**src/rtl/alu_entry_pkg.sv**
```systemverilog
// Shared types for the ALU operand-entry sequencer.
//   state_e      : entry FSM states (2-bit)
//   opcode_e     : ALU opcode encoding (carried through, not interpreted here)
//   state_onehot : maps a state to the one-hot LED pattern
package alu_entry_pkg;

  typedef enum logic [1:0] {
    WAIT_A  = 2'd0,
    WAIT_B  = 2'd1,
    WAIT_OP = 2'd2,
    SHOW    = 2'd3
  } state_e;

  typedef enum logic [1:0] {
    OP_ADD = 2'b00,
    OP_SUB = 2'b01,
    OP_OR  = 2'b10,
    OP_AND = 2'b11
  } opcode_e;

  // Encoding value doubles as LED bit index: WAIT_A->bit0 ... SHOW->bit3.
  function automatic logic [3:0] state_onehot(state_e s);
    return 4'b0001 << s;
  endfunction

endpackage

```
**src/rtl/rising_edge_detector.sv**
```systemverilog
// Rising-edge pulse generator for a debounced button level.
//   clk   : system clock
//   reset : synchronous active-high reset
//   level : debounced button level
//   pulse : level & ~prev, high for one cycle per press
// prev resets to 1 so a button held through reset never fires.
module rising_edge_detector (
  input  logic clk,
  input  logic reset,
  input  logic level,
  output logic pulse
);

  logic prev;

  always_ff @(posedge clk) begin
    if (reset) prev <= 1'b1;
    else       prev <= level;
  end

  assign pulse = level & ~prev;

endmodule

```
**src/rtl/alu_entry_sequencer.sv**
```systemverilog
// Operand-entry controller for the board ALU calculator.
//   clk, reset : clock, synchronous active-high reset
//   sw         : switch value
//   enter/back : confirm / undo button levels
//   result     : ALU result (combinational from A/B/OpCode)
//   A, B       : registered zero-extended operands
//   OpCode     : registered opcode (sw[1:0])
//   disp_value : live switches during entry, result in SHOW
//   state_leds : one-hot state indicator
//   done       : one-cycle pulse after entering SHOW
module alu_entry_sequencer
  import alu_entry_pkg::*;
#(
  parameter int WIDTH    = 32,
  parameter int SW_WIDTH = 16
) (
  input  logic                clk,
  input  logic                reset,
  input  logic [SW_WIDTH-1:0] sw,
  input  logic                enter,
  input  logic                back,
  input  logic [WIDTH-1:0]    result,
  output logic [WIDTH-1:0]    A,
  output logic [WIDTH-1:0]    B,
  output logic [1:0]          OpCode,
  output logic [WIDTH-1:0]    disp_value,
  output logic [3:0]          state_leds,
  output logic                done
);

  localparam int NUM_BTN = 2;

  // bit0 = enter, bit1 = back
  logic [NUM_BTN-1:0] btn_level, btn_pulse;
  logic               enter_p, back_p, accept;
  logic [WIDTH-1:0]   sw_zext;
  state_e             state, state_n;

  assign btn_level = {back, enter};

  rising_edge_detector u_btn [NUM_BTN-1:0] (
    .clk   (clk),
    .reset (reset),
    .level (btn_level),
    .pulse (btn_pulse)
  );

  assign enter_p = btn_pulse[0];
  assign back_p  = btn_pulse[1];
  // back wins a same-cycle collision; the enter press is dropped.
  assign accept  = enter_p & ~back_p;
  assign sw_zext = WIDTH'(sw);

  always_ff @(posedge clk) begin
    if (reset) state <= WAIT_A;
    else       state <= state_n;
  end

  always_comb begin
    state_n = state;
    if (back_p) begin
      case (state)
        WAIT_A:  state_n = WAIT_A;
        WAIT_B:  state_n = WAIT_A;
        WAIT_OP: state_n = WAIT_B;
        SHOW:    state_n = WAIT_OP;
        default: state_n = WAIT_A;
      endcase
    end else if (enter_p) begin
      case (state)
        WAIT_A:  state_n = WAIT_B;
        WAIT_B:  state_n = WAIT_OP;
        WAIT_OP: state_n = SHOW;
        SHOW:    state_n = WAIT_A;
        default: state_n = WAIT_A;
      endcase
    end
  end

  always_ff @(posedge clk) begin
    if (reset) begin
      A      <= '0;
      B      <= '0;
      OpCode <= '0;
      done   <= 1'b0;
    end else begin
      done <= accept && (state == WAIT_OP);
      if (accept) begin
        case (state)
          WAIT_A:  A      <= sw_zext;
          WAIT_B:  B      <= sw_zext;
          WAIT_OP: OpCode <= sw[1:0];
          default: ;
        endcase
      end
    end
  end

  assign disp_value = (state == SHOW) ? result : sw_zext;
  assign state_leds = state_onehot(state);

endmodule

```
**config.mk**
```make
export PLATFORM = ihp-sg13g2
export DESIGN_NAME = alu_entry_sequencer
export DESIGN_NICKNAME = d
export VERILOG_FILES = /design/src/rtl/alu_entry_pkg.sv /design/src/rtl/rising_edge_detector.sv /design/src/rtl/alu_entry_sequencer.sv
export SDC_FILE = /design/constraint.sdc
export NUM_CORES = 1
export LEC_CHECK = 0
export BUFFER_PORTS_ARGS = -buffer_cell sg13g2_buf_4
export CAP_MARGIN = 30
export CORE_MARGIN = 24
export CORE_UTILIZATION = 45
export DETAILED_ROUTE_END_ITERATION = 16
export PLACE_DENSITY = 0.83
export SETUP_SLACK_MARGIN = 0.05
export SLEW_MARGIN = 20
export SYNTH_ARGS = -nofsm -noshare
export SYNTH_HDL_FRONTEND = slang
export SYNTH_SLANG_ARGS = --single-unit
```
**constraint.sdc**
```tcl
create_clock -name clk -period 1.2 [get_ports clk]
set_clock_uncertainty 0.15 [all_clocks]
set_input_delay 0.12 -clock clk [delete_from_list [all_inputs] [get_ports clk]]
set_output_delay 0.12 -clock clk [all_outputs]
set_load 0.03 [all_outputs]
```
==> results.cfg, run 1 <==
[final_layout]
area_delta_synth_final_pct = 70.4
n_fill_cell = 360
antennaDiodeCount = 0
final_common_cell = buf_4
final_cell_mix = buf_4 (132), nand2_1 (54), tiehi (39), dfrbpq_1 (36), tielo (32)
nets = 506
final_layout_size_suffix_gt1_share_pct = 41.1

[sta]
fin_crit_sh_pct = 104
finalCriticalPeriod_ps = 1250
rsz0062_at_grt = true
tightest_slew_ps = 184
final.setup.tns_ps = -658
drv_fanout = 0
maxSlewViolCount = 0
finalHoldViolCount = 0
setup-violations-final = 26
fmax_mhz = 798
layout_setup_ws_ps = -52.8
relSlewSlack_pct = 92.7

[setup_path]
arrival_ps = 980
crit_type = reg2out
crit_start = state[1]$_SDFFE_PP0P_
end_kind = output port
worstPathMaxFanout = 8
r2r-start = state[1]$_SDFFE_PP0P_
cp.required_ps = 930
r2r_slack_ps = 10
worst_setup_path_start_kind = register

[placed_design]
post-place-ws_ps = -14.9
numPortBuffers = 122
place_congestion = 0.621
dp_hpwl_um = 10000

[logic_synthesis]
syn_area_mm2 = 0.00392
yosysSeqAreaShare_pct = 48.8
netlist_instances = 244
ys_types = 23
ys_warn_count = 1
synth-seq-cells = 39
avgSynthCellArea_um2 = 16.1

[clocking]
clkSlewWorstSetupHoldPaths_ps = 40
cts_tree = done
cts-buffers-inserted = 9
clock-sinks = 39
clk_path_buf_depth = 2
cts-root-buf = buf_4
htreeDepth = 3
clkLatencyLatePin_ps = 220

[floorplan]
std_cell_rows = 24
tapCellCount = 0
die-height_um = 141
die-area_mm2 = 0.0200
core-area_mm2 = 0.00845
ios = 155
die_w_um = 141
start_util_pct = 46.4

[outcome]
status = complete, but fails checks
failed_checks = negative setup slack

[global_route]
antenna_found_initial = 0
grt_usage_pct = 8.27
grt_max_degree = 9
gr-total-overflow = 0
grt_pass1_vias = 2227
grt_pass1_wl_um = 17300

[power_and_ir_drop]
p_per_area_mw_per_mm2 = 419
leakage_nw = 174
ir_worst_vdd_mv = 4.30

[detailed_routing]
vias_per_cell = 4.59
vias = 2078
drt-total-wl_um = 12200
detail-route-antenna-nets = 0
firstDrtPassIters = 4
drc = 0
wl_per_cell_um = 26.9
first_iter_violations = 158

[flow_run]
maxCapViolations = 0

[worst_hold_path]
hp-class = in2reg
hold_start = enter
==> critical path, stage by stage, from the launching register on <==
cell      delay [ps]
dfrbpq_2         190
and2_2           180
buf_8            120
mux2_1           170
buf_4            100
==> cells by family (layout without fill, tap and decap cells) <==
family                 count (synthesis)  count (layout)  synth area share (%)
AND/OR/NAND/NOR                      101             101                  22.0
buffers and inverters                 47             187                  10.4
flip-flops                            39              39                  48.8
AO/OA/AOI/OAI                         36              36                  9.72
multiplexers                          19              19                  8.80
other                                  2              71                 0.370
==> per-stage QoR <==
step	std cells	total power [mW]	hold WS [ps]	utilization [%]	instance area (um2)
floorplan	313	2.02	69.2	-	4430
global placement	413	2.17	131	71.1	6010
detailed placement	413	2.18	132	71.1	6010
CTS	448	2.78	31.1	77.7	6560
global route	453	2.90	98.8	79.1	6680
finish	453	2.80	96.0	79.1	6680
==> Yosys cell counts <==
| master | count | share of area, % |
|---|---|---|
| buf_1 | 38 | 7.0 |
| nand2b_1 | 2 | 0.46 |
| nor2b_1 | 5 | 1.2 |
| a21oi_2 | 10 | 3.7 |
| buf_8 | 3 | 1.8 |
| nand2_1 | 54 | 10 |
| tiehi | 1 | 0.19 |
| nand2_2 | 10 | 2.8 |
| mux2_1 | 19 | 8.8 |
| and3_1 | 1 | 0.32 |
| nor4_2 | 1 | 0.56 |
| or2_1 | 2 | 0.46 |
| o21ai_1 | 2 | 0.46 |
| and2_1 | 17 | 3.9 |
| nand2b_2 | 1 | 0.37 |
| a21oi_1 | 24 | 5.6 |
| buf_2 | 5 | 1.2 |
| nand3_1 | 4 | 0.93 |
| nor2b_2 | 2 | 0.65 |
| tielo | 1 | 0.19 |
| buf_4 | 1 | 0.37 |
| dfrbpq_1 | 39 | 49 |
| nor2_1 | 2 | 0.37 |
==> power by group <==
group | switching, mW | internal (mW) | total [mW]
logic | 0.229 | 0.205 | 0.434
registers | 0.00827 | 1.78 | 1.79
clock network | 0.295 | 0.277 | 0.572
==> metal layers <==
metal,routed length (um),global-route usage [%],share of wire (%)
Metal4,109,0,0.89
Metal5,0,0,0
Metal2,6330,20.1,52
Metal3,5750,13.7,47
==> worst paths after layout <==
check	end	depth (start not counted)
worst max-delay path	disp_value[6]	4
worst min-delay path	done$_SDFF_PP0_	4
worst max register to register	OpCode[1]$_SDFFE_PP0P_	6
worst min register to register	B[5]$_SDFFE_PP0P_	2
==> sequential cells by signal, summed over array words and instances, names as in the netlist <==
register and count:
done 1, u_btn.prev 2, state 2, OpCode 2, A 16, B 16
==> area by class of cell <==
cell class	instances	area [um2]	share of cell area, %
Multi-Input combinational cell	156	1610	24.1
Timing Repair Buffer	177	2500	37.5
Clock buffer	9	131	1.96
Clock inverter	1	5.44	0.0815
Sequential cell	39	1920	28.7
Tie cell	71	515	7.72
==> timing repair <==
item	4_1_cts	5_1_grt
setup endpoints to repair	49	67
hold endpoints to repair	34	0
pin swaps	3	1
resized for setup	16	17
hold buffers	19	0
setup buffers	6	6
(Power assumes the default switching activity.)
==> inputs of run 2 (changes only) <==
==> constraint.sdc (replaced) <==
create_clock -name clk -period 1.2 [get_ports clk]
set_clock_uncertainty 0.15 [all_clocks]
set_input_delay 0.24 -clock clk [delete_from_list [all_inputs] [get_ports clk]]
set_output_delay 0.24 -clock clk [all_outputs]
set_load 0.03 [all_outputs]
==> run 2 against run 1 <==
The run still ends with negative setup slack unresolved; die area is the same; clock power grew 16%; power grew 3.2%; sequential power is essentially flat; largest cell class unchanged; largest power group unchanged.
==> results.cfg, run 2 (synthesis gave the netlist of run 1 again) <==
[sta]
holdWs_ps = 27.9
maxSlewViolCount = 0
layout_setup_ws_ps = -216
finalCriticalPeriod_ps = 1420
fmax_mhz = 706
fin_crit_sh_pct = 118
setup-violations-final = 65
drv_fanout = 0
finalHoldViolCount = 0
tightest_slew_ps = 222
relSlewSlack_pct = 91.1
rsz0062_at_grt = true

[setup_path]
rr_worst_depth = 5
crit_type = reg2out
r2r-start = state[1]$_SDFFE_PP0P_
worstPathMaxFanout = 8
cp_num_buf_inv = 2
r2r_slack_ps = -80
slowest_delay_ps = 210
critPathTopFamily = buffers and inverters
worst_setup_path_start_kind = register
arrival_ps = 1030
r2r-end = OpCode[0]$_SDFFE_PP0P_
end_kind = output port
cp_slowest_cell = dfrbpq_1
cp_cell_sequence = and2_2 -> buf_8 -> mux2_2 -> buf_4
cp.required_ps = 810

[final_layout]
n_fill_cell = 275
antennaDiodeCount = 0
reg_top3 = A x16, B x16
nets = 493
final_common_cell = buf_4
final_layout_size_suffix_gt1_share_pct = 52.9
final_cell_mix = buf_4 (113), tiehi (39), dfrbpq_1 (38), nand2_1 (35)
area_delta_synth_final_pct = 79.7

[worst_hold_path]
worst_hold_path.endpoint = A[13]$_SDFFE_PP0P_
hp-class = in2reg
hold_start = sw[13]
hold_depth = 3

[outcome]
status = complete, but fails checks
failed_checks = negative setup slack

[floorplan]
core-area_mm2 = 0.00845
die-area_mm2 = 0.0200
ios = 155
die_w_um = 141
start_util_pct = 46.4
std_cell_rows = 24
tapCellCount = 0
die-height_um = 141

[global_route]
grt_pass1_wl_um = 18700
grt_usage_pct = 8.95
grt_pass1_vias = 2315
grt_max_degree = 9
antenna_found_initial = 0
gr-total-overflow = 0

[placed_design]
dp_hpwl_um = 10400
place_congestion = 0.602
numPortBuffers = 122

[clocking]
clock-sinks = 39
clk_path_buf_depth = 2
cts-root-buf = buf_4
cts-buffers-inserted = 9
clkSlewWorstSetupHoldPaths_ps = 50
htreeDepth = 3
cts_tree = done
clkLatencyLatePin_ps = 230

[power_and_ir_drop]
p_per_area_mw_per_mm2 = 409
ir_worst_vdd_mv = 7.26
p_total_mw = 2.88
leakage_nw = 176

[flow_run]
maxCapViolations = 0

[detailed_routing]
first_iter_violations = 226
drc = 0
vias = 2270
wl_per_cell_um = 33.1
drt-total-wl_um = 14800
firstDrtPassIters = 4
vias_per_cell = 5.09
detail-route-antenna-nets = 0
==> run 2: worst max-delay path by stage <==
stage | start | endpoint | slack, ps | cells after the start
floorplan | state[1]$_SDFFE_PP0P_ | A[10]$_SDFFE_PP0P_ | 20 | 6
global placement | enter | A[3]$_SDFFE_PP0P_ | 5 | 6
detailed placement | state[0]$_SDFFE_PP0P_ | B[3]$_SDFFE_PP0P_ | -40 | 6
CTS | state[0]$_SDFFE_PP0P_ | disp_value[15] | -180 | 4
global route | state[1]$_SDFFE_PP0P_ | disp_value[15] | -260 | 4
finish | state[1]$_SDFFE_PP0P_ | disp_value[15] | -220 | 4
==> run 2: metrics by stage <==
stage / cell area, um2 / instances / setup slack (ps) / setup TNS (ps) / utilization, %
2_1_floorplan: 4470 / 313 / 17.0 / 0 / -
3_3_place_gp: 6100 / 419 / 4.91 / 0 / 72.2
3_5_place_dp: 6100 / 419 / -36.4 / -258 / 72.2
4_1_cts: 6700 / 442 / -177 / -5080 / 79.3
5_1_grt: 7040 / 446 / -259 / -10080 / 83.4
6_report: 7040 / 446 / -216 / -7190 / 83.4
==> run 2: report_power, final <==
part           internal [mW]  switching, mW
Sequential              1.78        0.00986
Combinational          0.187          0.246
Clock                  0.334          0.328
Total                   2.30          0.584
==> run 2: cell type report <==
| class | count | area, um2 | area share (%) |
|---|---|---|---|
| Clock buffer | 15 | 174 | 2.47 |
| Clock inverter | 1 | 5.44 | 0.0773 |
| Multi-Input combinational cell | 156 | 1780 | 25.3 |
| Sequential cell | 39 | 1910 | 27.2 |
| Tie cell | 71 | 515 | 7.32 |
| Timing Repair Buffer | 164 | 2650 | 37.6 |
==> run 2: timing repair <==
action / 4_1_cts / 5_1_grt
endpoints found under the hold margin: 1 / 1
setup buffers: 6 / 5
hold buffers: 1 / 1
endpoints found under the setup margin: 54 / 72
pin swaps: 16 / 26
resized for setup: 47 / 49
==> run 2: metal layers <==
layer	share of wire (%)	global-route usage, %	wire length [um]
Metal5	0	0	0
Metal4	5.3	0.469	778
Metal3	43	14.1	6330
Metal2	52	22.1	7680
==> run 2: worst register-to-register path: cells and delay by family (launching register included) <==
kind / cells / stage delay, ps
AND/OR/NAND/NOR: 3 / 440
multiplexers: 1 / 180
flip-flops: 1 / 210
buffers and inverters: 1 / 170
==> inputs of run 3 (changes only) <==
- ABC_AREA: unset -> 1
- CORE_UTILIZATION: 45 -> 42
- PLACE_DENSITY: 0.83 -> 0.79
- clock period: 1.2 -> 1.3 ns (I/O delays scaled with it)
==> run 3 against run 2 <==
The run still ends with negative setup slack unresolved; cell count up 15%; synthesized cell count up 32%; clock-buffer cell count down 6; critical endpoint is now disp_value[7]; highest routed layer unchanged; power down 5.7%; largest power group unchanged; utilization down 11 points; via count up 9.2%; synthesized area up 11%; worst hold slack better by 35 ps; global-route usage down 0.79 points; worst setup slack better by 170 ps; cell area up 2.8%; combinational power up 19%.
==> results.cfg, run 3 <==
[sta]
finalCriticalPeriod_ps = 1340
finalHoldViolCount = 0
layout_setup_ws_ps = -44.1
fmax_mhz = 744
relSlewSlack_pct = 93.8
holdWs_ps = 63.3
final.setup.tns_ps = -259
rsz0062_at_grt = true
fin_crit_sh_pct = 103
tightest_slew_ps = 156
maxSlewViolCount = 0
drv_fanout = 0
setup-violations-final = 15

[detailed_routing]
vias = 2478
wl_per_cell_um = 26.7
drt-total-wl_um = 13700
first_iter_violations = 166
detail-route-antenna-nets = 0
firstDrtPassIters = 4
vias_per_cell = 4.83
drc = 0

[placed_design]
place_congestion = 0.602
dp_hpwl_um = 10800
postPlaceCellArea_mm2 = 0.00633
post-place-ws_ps = 93.1
place_inst = 495
numPortBuffers = 122

[floorplan]
start_util_pct = 43.5
std_cell_rows = 26
die-height_um = 150
die-area_mm2 = 0.0224
ios = 155
die_w_um = 150
core-area_mm2 = 0.00995
tapCellCount = 0

[setup_path]
crit_type = reg2out
arrival_ps = 930
end_kind = output port
cp.required_ps = 890
worstPathMaxFanout = 5
worst_setup_path_start_kind = register

[power_and_ir_drop]
ir_worst_vdd_mv = 5.63
p_int_mw = 2.15
p_total_mw = 2.72
clkPwrFrac_pct = 19.3
p_sw_mw = 0.565
switching_share_pct = 20.8
leakage_nw = 241
seqPwrFrac_pct = 61.7
power_frac_comb_pct = 18.9
p_per_area_mw_per_mm2 = 375

[final_layout]
final_layout_size_suffix_gt1_share_pct = 42.9
instances_no_fill = 513
reg_top3 = A x16, B x16
n_fill_cell = 465
antennaDiodeCount = 0
fin_util_pct = 72.7
multiInputGateArea_mm2 = 0.00195
design_area_mm2 = 0.00724
final_cell_mix = buf_4 (105), nor2_1 (52), tiehi (39), nand2_1 (39), dfrbpq_1 (37)
final_common_cell = buf_4
area_delta_synth_final_pct = 67.2
final-seq-area_mm2 = 0.00191
nets = 566

[clocking]
clkLatencyLatePin_ps = 230
cts-root-buf = buf_4
clock-sinks = 39
cts_tree = done
cts-buffers-inserted = 9
clkSlewWorstSetupHoldPaths_ps = 40
clk_path_buf_depth = 2
htreeDepth = 3

[logic_synthesis]
yosysSeqAreaShare_pct = 44.1
synth-seq-cells = 39
synth_common_cells = nor2_1 (68), nand2_1 (40), dfrbpq_1 (39)
synth_most_common_cell = nor2_1
synth_area_leaders = dfrbpq_1 (44%), nor2_1 (11%), a21oi_1 (7.5%)
synthFlopType = dfrbpq_1
netlist.area_leader.share_pct = 44.1
netlist_instances = 322
post-synth-top-area-cell = dfrbpq_1
ys_warn_count = 1
ys_types = 21
avgSynthCellArea_um2 = 13.5
syn_area_mm2 = 0.00433

[global_route]
grt_usage_pct = 8.16
grt_max_degree = 9
grt_pass1_wl_um = 19100
antenna_found_initial = 0
gr-total-overflow = 0
grt_pass1_vias = 2487

[worst_hold_path]
hp-class = in2reg

[outcome]
failed_checks = negative setup slack
status = complete, but fails checks

[flow_run]
maxCapViolations = 0
run 3: cell types whose count changed in the layout (fill, tap and decap cells not counted), moves of 9 or more:
cell	previous run	this run
nor2b_2	4	17
inv_1	1	23
nand3_1	4	20
mux2_1	15	0
nand2_2	29	3
and2_2	12	0
nor2_2	1	19
a21oi_1	9	20
a21oi_2	25	16
nor2_1	1	52
run 3: critical path, stage by stage (launching register included):
cell	delay, ps
dfrbpq_2	190
nand2_2	100
buf_8	110
buf_8	80
nor2_2	80
a21oi_2	50
buf_4	100
run 3: power groups by stage:
stage	Sequential, mW	Combinational (mW)	Clock, mW
global placement	1.70	0.449	0
detailed placement	1.70	0.457	0
floorplan	1.72	0.259	0
finish	1.68	0.515	0.525
CTS	1.68	0.495	0.549
global route	1.68	0.552	0.608
run 3: area by class of cell:
type                    count  share of cell area, %
clock buffers               9                   1.80
multi-input cells         206                   26.9
inverters                  23                   1.75
repair buffers            164                   35.9
tie cells                  71                   7.12
flip-flops and latches     39                   26.4
clock inverters             1                 0.0752
run 3: path summary, 6_finish.rpt:
kind	start	end	slack [ps]	cells after the start
setup / recovery	state[0]$_SDFFE_PP0P_	disp_value[7]	-40	6
hold / removal	back	u_btn[1].prev$_SDFF_PP1_	60	3
setup reg to reg	state[0]$_SDFFE_PP0P_	B[13]$_SDFFE_PP0P_	110	8
hold reg to reg	B[9]$_SDFFE_PP0P_	B[9]$_SDFFE_PP0P_	140	2
run 3: routing by layer:
metal	vias to the layer above	GRT usage, %	routed length [um]	share of wire (%)
Metal1	1307	-	-	-
Metal2	1119	21.3	7400	54
Metal3	52	12.2	5880	43
Metal4	0	0.208	421	3.1
Metal5	-	0	0	0
run 3: kinds of logic after synthesis:
group / count (synthesis) / share of synthesized area, %
flops: 39 / 44.1
buf+inv: 75 / 15.3
compound gates: 39 / 8.17
simple gates: 167 / 32.1
other cells: 2 / 0.335
run 3: timing repair:
item                                    4_1_cts  5_1_grt
endpoints found under the hold margin         1        0
setup buffers                                 7        0
hold buffers                                  1        0
resized for setup                            91       18
endpoints found under the setup margin       34       42
pin swaps                                     3        1
